### src/rtl/axis_burst_pkg.sv
// Shared types for the AXI4-Stream burst reader.
// Holds the FSM encoding and the burst length width.
package axis_burst_pkg;

    localparam int LENGTH_WIDTH = 16;

    typedef enum logic {
        IDLE  = 1'b0,
        BURST = 1'b1
    } state_t;

endpackage

### src/rtl/axis_burst_reader.sv
// Releases FIFO data in whole bursts of cfg_length words with tlast,
// flushing a partial burst after a programmable idle timeout.
module axis_burst_reader
    import axis_burst_pkg::*;
#(
    parameter int AXIS_TDATA_WIDTH = 32,
    parameter int CNTR_WIDTH       = 32
) (
    input  logic                        aclk,
    input  logic                        aresetn,
    input  logic                        cfg_enable,
    input  logic [LENGTH_WIDTH-1:0]     cfg_length,
    input  logic [CNTR_WIDTH-1:0]       cfg_timeout,
    input  logic [CNTR_WIDTH-1:0]       fifo_count,
    input  logic [AXIS_TDATA_WIDTH-1:0] s_axis_tdata,
    input  logic                        s_axis_tvalid,
    output logic                        s_axis_tready,
    output logic [AXIS_TDATA_WIDTH-1:0] m_axis_tdata,
    output logic                        m_axis_tvalid,
    input  logic                        m_axis_tready,
    output logic                        m_axis_tlast,
    output logic [CNTR_WIDTH-1:0]       sts_bursts,
    output logic [CNTR_WIDTH-1:0]       sts_partial,
    output logic                        busy
);

    state_t                  state;
    logic [LENGTH_WIDTH-1:0] remaining;
    logic [CNTR_WIDTH-1:0]   timer;
    logic                    partial;

    logic [CNTR_WIDTH-1:0]   length_ext;
    logic [CNTR_WIDTH-1:0]   timer_inc;
    logic                    full_go;
    logic                    timer_run;
    logic                    flush_go;
    logic                    beat;
    logic                    last;

    assign length_ext = CNTR_WIDTH'(cfg_length);

    // The timer saturates so a long wait can never wrap and miss the flush.
    assign timer_inc = (&timer) ? timer : timer + CNTR_WIDTH'(1);

    assign full_go = cfg_enable && (cfg_length != '0)
                     && (fifo_count >= length_ext);

    assign timer_run = cfg_enable && (cfg_timeout != '0)
                       && (fifo_count != '0)
                       && (fifo_count < length_ext);

    assign flush_go = timer_run && (timer_inc >= cfg_timeout);

    assign busy          = (state == BURST);
    assign beat          = busy && s_axis_tvalid && m_axis_tready;
    assign last          = busy && (remaining == '0);
    assign m_axis_tlast  = last;
    assign m_axis_tdata  = s_axis_tdata;
    assign m_axis_tvalid = busy && s_axis_tvalid;
    assign s_axis_tready = busy && m_axis_tready;

    always_ff @(posedge aclk) begin
        if (!aresetn) begin
            state       <= IDLE;
            remaining   <= '0;
            timer       <= '0;
            partial     <= 1'b0;
            sts_bursts  <= '0;
            sts_partial <= '0;
        end else begin
            case (state)
                IDLE: begin
                    if (full_go) begin
                        state     <= BURST;
                        remaining <= cfg_length - LENGTH_WIDTH'(1);
                        partial   <= 1'b0;
                        timer     <= '0;
                    end else if (flush_go) begin
                        state     <= BURST;
                        remaining <= fifo_count[LENGTH_WIDTH-1:0]
                                     - LENGTH_WIDTH'(1);
                        partial   <= 1'b1;
                        timer     <= '0;
                    end else if (timer_run) begin
                        timer <= timer_inc;
                    end else begin
                        timer <= '0;
                    end
                end
                BURST: begin
                    if (beat) begin
                        if (last) begin
                            state      <= IDLE;
                            sts_bursts <= sts_bursts + CNTR_WIDTH'(1);
                            if (partial) begin
                                sts_partial <= sts_partial + CNTR_WIDTH'(1);
                            end
                        end else begin
                            remaining <= remaining - LENGTH_WIDTH'(1);
                        end
                    end
                end
                default: state <= IDLE;
            endcase
        end
    end

endmodule

### config.mk
export PLATFORM = asap7
export DESIGN_NAME = axis_burst_reader
export DESIGN_NICKNAME = d
export VERILOG_FILES = /design/src/rtl/axis_burst_pkg.sv /design/src/rtl/axis_burst_reader.sv
export SDC_FILE = /design/constraint.sdc
export NUM_CORES = 1
export LEC_CHECK = 0
export ABC_AREA = 0
export ABC_CLOCK_PERIOD_IN_PS = 400
export BUFFER_PORTS_ARGS = -buffer_cell BUFx2_ASAP7_75t_R
export CORE_MARGIN = 1.2
export CORE_UTILIZATION = 37
export CORNER = BC
export CTS_CLUSTER_SIZE = 10
export DETAILED_ROUTE_END_ITERATION = 8
export PLACE_DENSITY_LB_ADDON = 0.15
export SLEW_MARGIN = 5
export SYNTH_ARGS = -nofsm -noshare
export SYNTH_HDL_FRONTEND = slang
export SYNTH_SLANG_ARGS = --single-unit
### constraint.sdc
# times in ps, capacitances in fF
create_clock -name aclk -period 400 [get_ports aclk]
set_input_delay 40 -clock aclk [delete_from_list [all_inputs] [get_ports aclk]]
set_output_delay 40 -clock aclk [all_outputs]
set_load 10 [all_outputs]
### Word level (Yosys, flattened, before mapping)

Index checks and enable logic that the tools add are counted.
Widths: inputs -> output; s select.

* register bits: 114
* output and inout bits: 100
* word-level logic and storage cells: 55

* add/sub/neg operators: 6
* order comparisons: 3
* equal/unequal tests: 3
* multiplexer cells: 16
* bitwise gates (word level): 1
* reductions and logical operators: 20

Operators with widths (count)
* $mux 32: 4
* $add 32x1->32 const B: 3
* $mux 16: 4
* $reduce_bool 32->1: 2
* $sub 16x1->16 const B: 3
* $ge 32x16->1: 1
* $ge 32x32->1: 1
* $lt 32x16->1: 1
* $pmux 16 s2: 1
* $reduce_and 32->1: 1
* $logic_not 16->1: 1
* $reduce_bool 16->1: 1
* $logic_and 1x1->1: 10
* $mux 1: 6
* $reduce_and 3->1: 2
* $reduce_and 4->1: 1
* $ne 3x3->1 const B: 1
* $ne 2x1->1 const B: 1
* $ne 2x2->1 const B: 1
* $pmux 1 s2: 1
* $reduce_and 2->1: 1
* $reduce_bool 2->1: 1
* $not 1->1: 1

### Longest topological paths before layout

Gate-level depths: netlist of the first run.

* depth after elaboration: 8
* gate-level depth with buffers: 18
* depth with buffers taken out: 11

### Least setup slack after synthesis of the first run

No wires, ideal clock.

* path type: register to register
* from: register timer[3]
* to: register timer[0]
* library setup time: 7.0 ps
* arrival time: 402.1 ps
* setup slack: -9.1 ps
* stages on the path, launching flop included: 18
* clock period less this slack: 409.1 ps
* path through: DFFHQNx1 BUFx6f OR5x1 BUFx6f OR4x1 BUFx6f OR2x6 OR3x1 BUFx6f OA211x2 OR5x1 OR5x1 OA211x2 OA211x2 BUFx6f BUFx12f OA21x2 OA21x2

* longest elaborated chain between the ends: 6
* elaborated cells on any way between the ends: 8
* those cells by class: add/sub: 1; order compare: 1; mux: 4; reduce/logical: 2

Ends and longest elaborated chain
* from (decl): RTL line axis_burst_reader.sv:29 `logic [CNTR_WIDTH-1:0] timer;`
* from (signal assigned): RTL line axis_burst_reader.sv:85 `timer <= timer_inc;`
* $add 32x1->32 / $reduce_and 32->1 (equally long branches): RTL line axis_burst_reader.sv:43 `assign timer_inc = (&timer) ? timer : timer + CNTR_WIDTH'(1);`
* $mux 32 *: RTL line axis_burst_reader.sv:43
* $ge 32x32->1: RTL line axis_burst_reader.sv:52 `assign flush_go = timer_run && (timer_inc >= cfg_timeout);`
* $logic_and 1x1->1: RTL line axis_burst_reader.sv:52
* $mux 32 *: RTL line axis_burst_reader.sv:78 `end else if (flush_go) begin`
* $mux 32 *: RTL line axis_burst_reader.sv:73 `if (full_go) begin`

Every way passes the cells marked *; elsewhere a longest branch is shown, timed or not.
A chain may end at the register's enable or synchronous reset.

### Worst setup path after layout of the first run

* from: register timer[4]
* to: register timer[24]

Same word-level chain as after synthesis.

==> summary.md, run 1 <==
| Metric | Value |
|---|---|
| Post-CTS Resized | `0` |
| Length of the first detailed-routing pass in iterations | `4` |
| Starting DRT DRC Count | `176` |
| Yosys cell types | `46` |
| Hold Slack | `15.23 ps` |
| Die W | `21.41 µm` |
| Crit-path max cell delay | `approximately 38 ps` |
| Commonest non-fill, non-tap cell in the layout | `BUFx2` |
| Combinational power share | `14.5%` |
| Max-slew violations | `0` |
| Total power | `0.001191 W` |
| Sw Share | `25.92%` |
| GP Congestion | `0.5708` |
| Reg area | `33.24 µm²` |
| Max Clk Rate | `approximately 2600 MHz` |
| Fin crit period | `391.9 ps` |
| First-pass GRT wire length | `4998 µm` |
| Antenna Violating Nets Remaining | `0` |
| Worst Setup Path Type | `register to register` |
| Area of the multi-input gates | `between 80 and 90 µm²` |
| CTS Buf Count | `17` |
| I/O pins | `217` |
| Hold Startpoint | `aresetn` |
| Clock-pin transition on the worst setup and hold timing paths | `between 10 and 15 ps` |
| Reg power frac | `37.5%` |
| Clock skew | `5.157 ps` |
| Grt total ovfl | `0` |
| Internal Dissipation | `0.0008822 W` |
| Post-Route WL | `3306 µm` |
| Core Region | `roughly 350 µm²` |
| Lkg Pwr | `about 110 nW` |
| Most frequent cells in the layout | `153 x BUFx2, 134 x INVx1, 114 x DFFHQNx1` |
| CTS Buffer Depth | `2` |
| Die height | `21.41 µm` |
| Clk pwr share | `between 40% and 50%` |
| Drt via density | `7.414` |
| RSZ-0062 raised after global routing | `false` |
| Slew @ Worst Pin | `between 100 and 150 ps` |
| Critical path's slowest cell | `OR5x1` |
| Row cnt | `69` |
| Number of max-cap violations | `0` |
| Peak supply drop | `3126 µV` |
| Dominant synthesized flop cell | `DFFHQNx1` |
| Tcrit/Tclk final | `97.98%` |
| DIE AREA | `458.5 µm²` |
| Worst Setup End Kind | `register` |
| Fill cells | `1,879` |
| Setup crit start kind | `register` |
| Net count, final | `1,385` |
| Net Sw Power | `0.0003087 W` |
| Critical path arrival | `451 ps` |
| Flops & latches, synth | `114` |
| Reg2reg start | `timer[4]$_SDFFE_PN0N_` |
| Synthesized instance count | `1,123` |
| Outcome | `finished, final reports clean` |
| CTS tree | `done` |
| Post-route DRC | `0` |
| PD cells | `7792 nW/µm²` |
| Layout cell share with drive strength beyond 1 | `44.03%` |
| Port Buffer Count | `~150` |
| Hpwl dp | `2620 µm` |
| TritonCTS Sinks | `~110` |
| Hold buffer count at cts | `0` |
| Mapped Area | `133.7 µm²` |
| Starting Density | `between 30% and 40%` |
| Worst setup startpoint | `timer[4]$_SDFFE_PN0N_` |
| Critical-path cell list | `OR5x1, OR4x1, BUFx3, OR2x6, OR5x1, OA211x2, OR5x1, OR5x1, OA211x2, OA211x2, BUFx3, AO21x1, OA211x2` |
| Sequential fraction of the synthesis area | `24.86%` |
| FF-to-FF path depth | `13` |
| Mean Syn Cell Area | `0.1191 µm²` |
| Syn. warnings | `1` |
| Largest net degree at the start of global routing | `47` |
| Min-Delay Path Class | `input pin to register` |
| P&R area growth vs syn | `14.28%` |
| CP Data Required Time | `459 ps` |
| Vias in the first global route | `9,489` |
| Root Driver | `BUFx4` |
| H-tree depth | `4` |
| Total setup buffers inserted after CTS | `0` |
| Hold Crit Depth | `2` |
| Drt wl/cell | `2.330 µm` |
| Syn nets | `1,240` |
| Worst Path Max Fanout | `10` |
| Via count | `about 11k` |
| Worst slew margin | `61.44%` |
| Worst skew pair latency | `65 ps` |
| GRT Util Overall | `8.470%` |
| Ys async rst share | `0%` |
| Final setup violation count | `0` |
| Final hold vios | `0` |
| Ant. Diodes | `0` |
Yosys cell counts (all sizes together), types with 18 or more instances:
| cell | n | area share [%] |
|---|---|---|
| INV | 135 | 4.4 |
| DFFHQN | 114 | 25 |
| BUF | 101 | 6.5 |
| AND2 | 65 | 4.4 |
| NOR2 | 64 | 4.2 |
| OA21 | 63 | 4.8 |
| XNOR2 | 63 | 7.6 |
| AND3 | 61 | 4.0 |
| OR3 | 56 | 3.7 |
| OR4 | 56 | 4.3 |
| OA211 | 43 | 3.8 |
| NAND2 | 40 | 2.6 |
| AO21 | 38 | 2.5 |
| OAI21 | 38 | 3.3 |
| OR5 | 31 | 2.7 |
| OR2 | 26 | 1.8 |
| AOI21 | 18 | 1.6 |
worst max-delay path: cells and delay by family (launching register included):
family                 cells  cell delay (ps)
buffers and inverters      2               39
and+or+nand+nor            6              180
DFF                        1               38
AOI/OAI and AO/OA          5              126
per-layer routing:
metal  share of wire [%]  routed length [µm]  up-vias  GRT usage, %
M1                     -                   -     4233             -
M2                    43                1437     5721         20.11
M3                    46                1512      429         16.29
M4                   7.7                 254      123         2.841
M5                   2.8                  93       14         1.863
M6                  0.27                   9        0        0.2587
M7                     0                   0        -             0
power groups by stage:
| stage | Sequential, W | Combinational, W | Clock [W] |
|---|---|---|---|
| global placement | 0.000460 | 0.000172 | 0 |
| detailed placement | 0.000459 | 0.000173 | 0 |
| floorplan | 0.000458 | 0.000160 | 0 |
| global route | 0.000446 | 0.000180 | 0.000594 |
| finish | 0.000446 | 0.000172 | 0.000572 |
| CTS | 0.000446 | 0.000173 | 0.000578 |
final cells by class:
type                    count  share of cell area [%]
multi-input cells         773                   56.24
clock buffers              25                   3.282
inverters                 135                   3.873
well taps                 138                   2.633
flip-flops and latches    114                   21.75
repair buffers            227                   11.77
clock inverters             7                  0.4483
through the flow:
step | setup slack [ps] | setup TNS (ps) | cell area (µm²) | cells | util, %
after floorplan | -9.116 | -182.9 | 133.8 | 1123 | -
after global placement | 11.52 | 0 | 147.1 | 1387 | 41.67
after detailed placement | 10.07 | 0 | 147.1 | 1387 | 41.67
after CTS | 12.37 | 0 | 152.8 | 1419 | 43.28
after global routing | 0.9757 | 0 | 152.8 | 1419 | 43.28
final | 8.096 | 0 | 152.8 | 1419 | 43.28
path summary, 6_finish.rpt:
check	end	slack [ps]
setup / recovery	timer[24]$_SDFFE_PN0N_	8
hold / removal	sts_bursts[12]$_SDFFE_PN0P_	15
setup reg to reg	timer[24]$_SDFFE_PN0N_	8
hold reg to reg	sts_bursts[4]$_SDFFE_PN0P_	46
kinds of logic after synthesis:
group	Yosys count	synth area share, %
and+or+nand+nor	420	29.68
AOI/OAI and AO/OA	276	25.48
buffers and inverters	236	10.88
DFF	114	24.86
xor gates and xnor gates	71	8.514
adders and majority gates	6	0.5887
sequential cells by signal, indices dropped and copies added, names as in the netlist:
signal       flops
sts_bursts      32
busy             1
partial          1
timer           32
sts_partial     32
remaining       16
No activity file was read; power rests on OpenSTA's default activity.
==> inputs of run 2 (changes only) <==
--- a/config.mk
+++ b/config.mk
@@ -6,11 +6,12 @@
 export NUM_CORES = 1
 export LEC_CHECK = 0
 export ABC_AREA = 0
-export ABC_CLOCK_PERIOD_IN_PS = 400
+export ABC_CLOCK_PERIOD_IN_PS = 430
 export BUFFER_PORTS_ARGS = -buffer_cell BUFx2_ASAP7_75t_R
 export CORE_MARGIN = 1.2
 export CORE_UTILIZATION = 37
 export CORNER = BC
+export CTS_CLUSTER_DIAMETER = 20
 export CTS_CLUSTER_SIZE = 10
 export DETAILED_ROUTE_END_ITERATION = 8
 export PLACE_DENSITY_LB_ADDON = 0.15
==> constraint.sdc (replaced) <==
# times in ps, capacitances in fF
create_clock -name aclk -period 430 [get_ports aclk]
set_input_delay 43 -clock aclk [delete_from_list [all_inputs] [get_ports aclk]]
set_output_delay 43 -clock aclk [all_outputs]
set_load 10 [all_outputs]
==> run 2 against run 1 <==
Against the previous run:
- sequential power fell by 7.0%
- sequential share of layout area grew 0.38 points
- non-clock buffer count fell by 25
- critical endpoint is now timer[0]$_SDFFE_PN0N_
- highest routed layer unchanged
==> summary.md, run 2 (synthesis gave the netlist of run 1 again) <==
| Metric | Value |
|---|---|
| GRT Util Overall | `8.377% (was 8.470%)` |
| Peak supply drop | `2839 µV (was 3126 µV)` |
| Critical-path cell list | `OR5x1, OR2x2, BUFx3, NOR3x1, NOR2x1, XNOR2x2, XNOR2x2, OA211x2, AOI211x1, OA211x2, BUFx6f, OA21x2, OA21x2 (was OR5x1, OR4x1, BUFx3, OR2x6, OR5x1, OA211x2, OR5x1, OR5x1, OA211x2, OA211x2, BUFx3, AO21x1, OA211x2)` |
| Drt via density | `7.416 (was 7.414)` |
| DIE AREA | `458.5 µm² (unchanged)` |
| FF-to-FF path depth | `13 (unchanged)` |
| Vias in the first global route | `9,589 (was 9,489)` |
| Worst skew pair latency | `63 ps (was 65 ps)` |
| Clock skew | `4.505 ps (was 5.157 ps)` |
| Post-Route WL | `3211 µm (was 3306 µm)` |
| CTS tree | `done (unchanged)` |
| CTS Buffer Depth | `2 (unchanged)` |
| Antenna Violating Nets Remaining | `0 (unchanged)` |
| Largest regs | `sts_bursts: 32 flops, sts_partial: 32 flops, timer: 32 flops (unchanged)` |
| Setup crit start kind | `register (unchanged)` |
| Total power | `0.001079 W (was 0.001191 W)` |
| Outcome | `finished, final reports clean (unchanged)` |
| Final WS setup | `16.18 ps (was 8.096 ps)` |
| Via count | `10.34k (was 10.52k)` |
| Internal Dissipation | `0.0007961 W (was 0.0008822 W)` |
| Final hold vios | `0 (unchanged)` |
| Hold Startpoint | `fifo_count[0] (was aresetn)` |
| Layout cell share with drive strength beyond 1 | `42.91% (was 44.03%)` |
| M4 routed WL | `261 µm (was 254 µm)` |
| Largest net degree at the start of global routing | `65 (was 47)` |
| Lkg Pwr | `101.5 nW (was 105.6 nW)` |
| GP Congestion | `0.5627 (was 0.5708)` |
| Worst setup startpoint | `timer[10]$_SDFFE_PN0N_ (was timer[4]$_SDFFE_PN0N_)` |
| Worst Setup Path Type | `register to register (unchanged)` |
| CP delay by family, top | `simple AND/OR/NAND/NOR gates (unchanged)` |
| Length of the first detailed-routing pass in iterations | `4 (unchanged)` |
| Hpwl dp | `2540 µm (was 2620 µm)` |
| I/O pins | `217 (unchanged)` |
| Root Driver | `BUFx4 (unchanged)` |
| TritonCTS Sinks | `114 (unchanged)` |
| Grt total ovfl | `0 (unchanged)` |
| Row cnt | `69 (unchanged)` |
| Reg2reg start | `timer[10]$_SDFFE_PN0N_ (was timer[4]$_SDFFE_PN0N_)` |
| Drt wl/cell | `2.303 µm (was 2.330 µm)` |
| Most frequent cells in the layout | `154 x BUFx2, 134 x INVx1, 114 x DFFHQNx1 (was 153 x BUFx2, 134 x INVx1, 114 x DFFHQNx1)` |
| Sw Share | `26.18% (was 25.92%)` |
| RSZ-0062 raised after global routing | `false (unchanged)` |
| Port Buffer Count | `152 (unchanged)` |
| Starting DRT DRC Count | `177 (was 176)` |
| Die height | `21.41 µm (unchanged)` |
| Setup TNS | `0 ps (unchanged)` |
| Starting Density | `37.88% (unchanged)` |
| Combinational power share | `14.6% (was 14.5%)` |
| CP Data Required Time | `484 ps (was 459 ps)` |
| Critical path arrival | `468 ps (was 451 ps)` |
| Min-Delay Path Class | `input pin to register (unchanged)` |
| R2R Setup Slk | `16 ps (was 8 ps)` |
| Fin crit period | `413.8 ps (was 391.9 ps)` |
| Post-route DRC | `0 (unchanged)` |
| H-tree depth | `4 (unchanged)` |
| Number of max-cap violations | `0 (unchanged)` |
| Hold Crit Depth | `4 (was 2)` |
| R2R Path End | `timer[0]$_SDFFE_PN0N_ (was timer[24]$_SDFFE_PN0N_)` |
| Net Sw Power | `0.0002824 W (was 0.0003087 W)` |
| Reg power frac | `38.5% (was 37.5%)` |
| DR WL M3 | `1428 µm (was 1512 µm)` |
| Hold Crit Endpoint | `remaining[0]$_SDFFE_PN0P_ (was sts_bursts[12]$_SDFFE_PN0P_)` |
| M2 WL | `1420 µm (was 1437 µm)` |
| Tcrit/Tclk final | `96.24% (was 97.98%)` |
| Clock-pin transition on the worst setup and hold timing paths | `11 ps (was 12 ps)` |
| Worst Setup End Kind | `register (unchanged)` |
| PD cells | `7181 nW/µm² (was 7792 nW/µm²)` |
| Net count, final | `1,360 (was 1,385)` |
| Post-Place Worst Slack | `13.47 ps (was 10.07 ps)` |
| Final setup violation count | `0 (unchanged)` |
| Clk pwr share | `46.9% (was 48.1%)` |
| Commonest non-fill, non-tap cell in the layout | `BUFx2 (unchanged)` |
| P&R area growth vs syn | `12.31% (was 14.28%)` |
| Max-slew violations | `0 (unchanged)` |
| Buf/Inv on CP | `2 (unchanged)` |
| Core Region | `353.1 µm² (unchanged)` |
| Worst slew margin | `51.88% (was 61.44%)` |
| Crit-path max cell delay | `47 ps (was 38 ps)` |
| Max Clk Rate | `2417 MHz (was 2552 MHz)` |
| First-pass GRT wire length | `4970 µm (was 4998 µm)` |
| Critical path's slowest cell | `DFFHQNx1 (was OR5x1)` |
| Ant. Diodes | `0 (unchanged)` |
| CTS Buf Count | `17 (unchanged)` |
| Worst Path Max Fanout | `16 (was 10)` |
| Slew @ Worst Pin | `154.0 ps (was 123.4 ps)` |
| Die W | `21.41 µm (unchanged)` |
==> run 2: tightest hold or removal path: cells and delay by family <==
kind	cells	cell delay, ps
AOI/OAI and AO/OA	1	14
buffers and inverters	1	12
and+or+nand+nor	2	34
==> run 2: power by group through the flow <==
stage	Sequential (W)	Clock [W]	Combinational, W
floorplan	0.000426	0	0.000149
global placement	0.000428	0	0.000157
detailed placement	0.000427	0	0.000157
CTS	0.000415	0.000514	0.000157
global route	0.000415	0.000528	0.000165
finish	0.000415	0.000506	0.000157
==> run 2: area by class of cell <==
cell class                      instances  area, µm²
Fill cell                            1864      202.9
Multi-Input combinational cell        773      85.96
Sequential cell                       114      33.24
Timing Repair Buffer                  202      15.63
Inverter                              135      5.919
Clock buffer                           24      4.651
Tap cell                              138      4.024
Clock inverter                          8     0.7727
==> run 2: worst max-delay path by stage <==
stage                           endpoint  slack (ps)  depth (start not counted)
2_1_floorplan      timer[0]$_SDFFE_PN0N_          21                         17
3_3_place_gp   remaining[2]$_SDFFE_PN0P_          17                         12
3_5_place_dp   remaining[4]$_SDFFE_PN0P_          13                         12
4_1_cts        remaining[8]$_SDFFE_PN0P_          18                         12
5_1_grt            timer[0]$_SDFFE_PN0N_           3                         13
6_report           timer[0]$_SDFFE_PN0N_          16                         13
==> run 2: timing repair <==
action | 4_1_cts | 5_1_grt
setup buffers | 0 | 1
hold buffers | 0 | 0
gates resized for setup | 0 | 1
setup endpoints to repair | 0 | 8
==> run 2: layer usage <==
layer,part of all wire (%),track usage [%],vias to the layer above
M1,-,-,4183
M7,0,0,-
M3,44,15.39,449
M4,8.1,2.875,127
M2,44,20.56,5567
M6,0.12,0.1634,0
M5,3.0,2.082,12
==> run 2: per-stage QoR <==
| stage | util, % | hold slack [ps] | cell area (µm²) | std cells |
|---|---|---|---|---|
| after floorplan | - | 44.78 | 133.7 | 1123 |
| final | 42.54 | 30.17 | 150.2 | 1394 |
| after global placement | 40.96 | 47.45 | 144.6 | 1361 |
| after global routing | 42.54 | 29.28 | 150.2 | 1394 |
| after CTS | 42.49 | 26.13 | 150.0 | 1393 |
| after detailed placement | 40.96 | 47.81 | 144.6 | 1361 |
==> inputs of run 3 (changes only) <==
--- a/config.mk
+++ b/config.mk
@@ -8,12 +8,14 @@
 export ABC_AREA = 0
 export ABC_CLOCK_PERIOD_IN_PS = 430
 export BUFFER_PORTS_ARGS = -buffer_cell BUFx2_ASAP7_75t_R
+export CAP_MARGIN = 20
 export CORE_MARGIN = 1.2
 export CORE_UTILIZATION = 37
 export CORNER = BC
 export CTS_CLUSTER_DIAMETER = 20
 export CTS_CLUSTER_SIZE = 10
 export DETAILED_ROUTE_END_ITERATION = 8
+export GPL_TIMING_DRIVEN = 0
 export PLACE_DENSITY_LB_ADDON = 0.15
 export SLEW_MARGIN = 5
 export SYNTH_ARGS = -nofsm -noshare
==> run 3 against run 2 <==
Against the previous run:
- register-to-register slack worse by 9 ps
- utilization increased by 2.9 points
- final cell count grew 8.0%
- worst hold slack worse by 2.4 ps
- final area is 6.8% higher
- setup slack lost 9.4 ps
- sequential power is essentially flat
- power up 7.1%
- routed wire length increased by 11%
- first-iteration DRC count is 9.0% higher
- via count grew 7.8%
- critical endpoint is now timer[21]$_SDFFE_PN0N_
- largest power group unchanged
==> summary.md, run 3 (synthesis gave the netlist of run 1 again) <==
| Metric | Value |
|---|---|
| Outcome | `finished, final reports clean (unchanged)` |
| Worst skew pair latency | `64 ps (was 63 ps)` |
| DR WL M3 | `1624 µm (was 1428 µm)` |
| Lkg Pwr | `110.7 nW (was 101.5 nW)` |
| Largest net degree at the start of global routing | `17 (was 65)` |
| PD cells | `7206 nW/µm² (was 7181 nW/µm²)` |
| Peak supply drop | `2924 µV (was 2839 µV)` |
| Hpwl dp | `2781 µm (was 2540 µm)` |
| Root Driver | `BUFx4 (unchanged)` |
| Drt wl/cell | `2.369 µm (was 2.303 µm)` |
| FF-to-FF path depth | `17 (was 13)` |
| Drt via density | `7.403 (was 7.416)` |
| M4 routed WL | `297 µm (was 261 µm)` |
| Reg2reg start | `timer[2]$_SDFFE_PN0N_ (was timer[10]$_SDFFE_PN0N_)` |
| DP Area | `151.0 µm² (was 144.6 µm²)` |
| Vias in the first global route | `10.16k (was 9,589)` |
| Core Region | `353.1 µm² (unchanged)` |
| CTS Buffer Depth | `2 (unchanged)` |
| Setup crit start kind | `register (unchanged)` |
| Layout cell share with drive strength beyond 1 | `47.81% (was 42.91%)` |
| Port Buffer Count | `181 (was 152)` |
| Fin crit period | `423.3 ps (was 413.8 ps)` |
| Hold buffer count at cts | `0 (unchanged)` |
| Starting Density | `37.88% (unchanged)` |
| Final WS setup | `6.749 ps (was 16.18 ps)` |
| Slew @ Worst Pin | `67.52 ps (was 154.0 ps)` |
| Length of the first detailed-routing pass in iterations | `4 (unchanged)` |
| Most frequent cells in the layout | `260 x BUFx2, 134 x INVx1, 113 x DFFHQNx1 (was 154 x BUFx2, 134 x INVx1, 114 x DFFHQNx1)` |
| Fill cells | `1,891 (was 1,864)` |
| H-tree depth | `4 (unchanged)` |
| CP Data Required Time | `487 ps (was 484 ps)` |
| Critical path arrival | `481 ps (was 468 ps)` |
| Via count | `11.15k (was 10.34k)` |
| Max-slew violations | `0 (unchanged)` |
| Largest regs | `sts_bursts: 32 flops, sts_partial: 32 flops, timer: 32 flops (unchanged)` |
| Hold Crit Endpoint | `remaining[0]$_SDFFE_PN0P_ (unchanged)` |
| First-pass GRT wire length | `5306 µm (was 4970 µm)` |
| RSZ-0062 raised after global routing | `false (unchanged)` |
| Min-Delay Path Class | `input pin to register (unchanged)` |
| P&R area growth vs syn | `19.90% (was 12.31%)` |
| R2R Setup Slk | `7 ps (was 16 ps)` |
| Post-Route WL | `3567 µm (was 3211 µm)` |
| Worst Path Max Fanout | `7 (was 16)` |
| Net count, final | `1,472 (was 1,360)` |
| I/O pins | `217 (unchanged)` |
| Hold Crit Depth | `3 (was 4)` |
| R2R Path End | `timer[21]$_SDFFE_PN0N_ (was timer[0]$_SDFFE_PN0N_)` |
| TritonCTS Sinks | `114 (unchanged)` |
| GRT Util Overall | `9.103% (was 8.377%)` |
| Post-Place Worst Slack | `-20.81 ps (was 13.47 ps)` |
| CTS tree | `done (unchanged)` |
| Antenna Violating Nets Remaining | `0 (unchanged)` |
| DIE AREA | `458.5 µm² (unchanged)` |
| CTS Buf Count | `17 (unchanged)` |
| Setup TNS | `0 ps (unchanged)` |
| Tcrit/Tclk final | `98.43% (was 96.24%)` |
| Die height | `21.41 µm (unchanged)` |
| Clock skew | `4.337 ps (was 4.505 ps)` |
| Row cnt | `69 (unchanged)` |
| Worst slew margin | `78.90% (was 51.88%)` |
| Worst Setup End Kind | `register (unchanged)` |
| Commonest non-fill, non-tap cell in the layout | `BUFx2 (unchanged)` |
| Max layer used | `M5 (was M6)` |
| Post-route DRC | `0 (unchanged)` |
| Max Clk Rate | `2363 MHz (was 2417 MHz)` |
| Ant. Diodes | `0 (unchanged)` |
| Clock-pin transition on the worst setup and hold timing paths | `13 ps (was 11 ps)` |
| Post-route cell area | `160.4 µm² (was 150.2 µm²)` |
| Final hold vios | `0 (unchanged)` |
| Number of max-cap violations | `0 (unchanged)` |
| Starting DRT DRC Count | `193 (was 177)` |
| Die W | `21.41 µm (unchanged)` |
| Hold Startpoint | `aresetn (was fifo_count[0])` |
| GP Congestion | `0.5833 (was 0.5627)` |
| M2 WL | `1526 µm (was 1420 µm)` |
| Grt total ovfl | `0 (unchanged)` |
| Final setup violation count | `0 (unchanged)` |
| Total power | `0.001155 W (was 0.001079 W)` |
| Worst Setup Path Type | `register to register (unchanged)` |
[run 3: layout make-up]
cell class              instances  area [µm²]  area share (%)
plain buffers                 100       8.646           5.392
clock buffers                  22       4.782           2.982
clock inverters                10       1.414          0.8820
inverters                     135       5.934           3.701
multi-input cells             773       86.11           53.70
flip-flops and latches        114       33.26           20.74
well taps                     138       4.024           2.510
repair buffers                214       16.18           10.09
[run 3: what timing repair did]
action                                  in CTS  in global routing
setup buffers                                7                 23
endpoints found under the setup margin      42                 45
cloned                                       0                  3
resized for setup                            8                  8
pin swaps                                    3                 13
[run 3: metal layers]
| metal | up-vias | GRT usage [%] |
|---|---|---|
| M1 | 4406 | - |
| M7 | - | 0 |
| M5 | 0 | 2.416 |
| M4 | 116 | 2.731 |
| M3 | 601 | 17.49 |
| M6 | 0 | 0 |
| M2 | 6026 | 21.74 |
[run 3: report_power, final]
group / internal, W / total (W) / switching (W)
Combinational: 0.0000895 / 0.000198 / 0.000109
Sequential: 0.000408 / 0.000415 / 0.00000701
Clock: 0.000333 / 0.000542 / 0.000209
[run 3: how the worst max path moves through the flow]
stage,startpoint,end,slack (ps)
global route,timer[2]$_SDFFE_PN0N_,timer[17]$_SDFFE_PN0N_,0.4
detailed placement,timer[13]$_SDFFE_PN0N_,remaining[12]$_SDFFE_PN0P_,-21
CTS,busy$_SDFF_PN0_,sts_partial[30]$_SDFFE_PN0P_,0.2
global placement,timer[13]$_SDFFE_PN0N_,remaining[13]$_SDFFE_PN0P_,-19
finish,timer[2]$_SDFFE_PN0N_,timer[21]$_SDFFE_PN0N_,7
floorplan,timer[3]$_SDFFE_PN0N_,timer[0]$_SDFFE_PN0N_,21
[run 3: critical path, cell delays in order, from the launching register on]
cell	delay, ps
DFFHQNx1	38
BUFx6f	15
OR5x1	40
OR4x1	31
BUFx6f	16
OR2x6	22
OR3x1	24
BUFx6f	15
OA211x2	24
OR5x1	30
BUFx3	15
AO211x2	15
OA211x2	29
OA211x2	33
BUFx6f	18
BUFx6f	17
AND2x4	13
OA21x2	15
[run 3: metrics by stage]
step           util, %  std cells  hold slack (ps)
6_report         45.41       1506            27.81
5_1_grt          45.41       1506            27.30
4_1_cts          44.76       1481            26.06
3_5_place_dp     42.75       1442            47.56
3_3_place_gp     42.75       1442            47.12
2_1_floorplan        -       1123            44.78
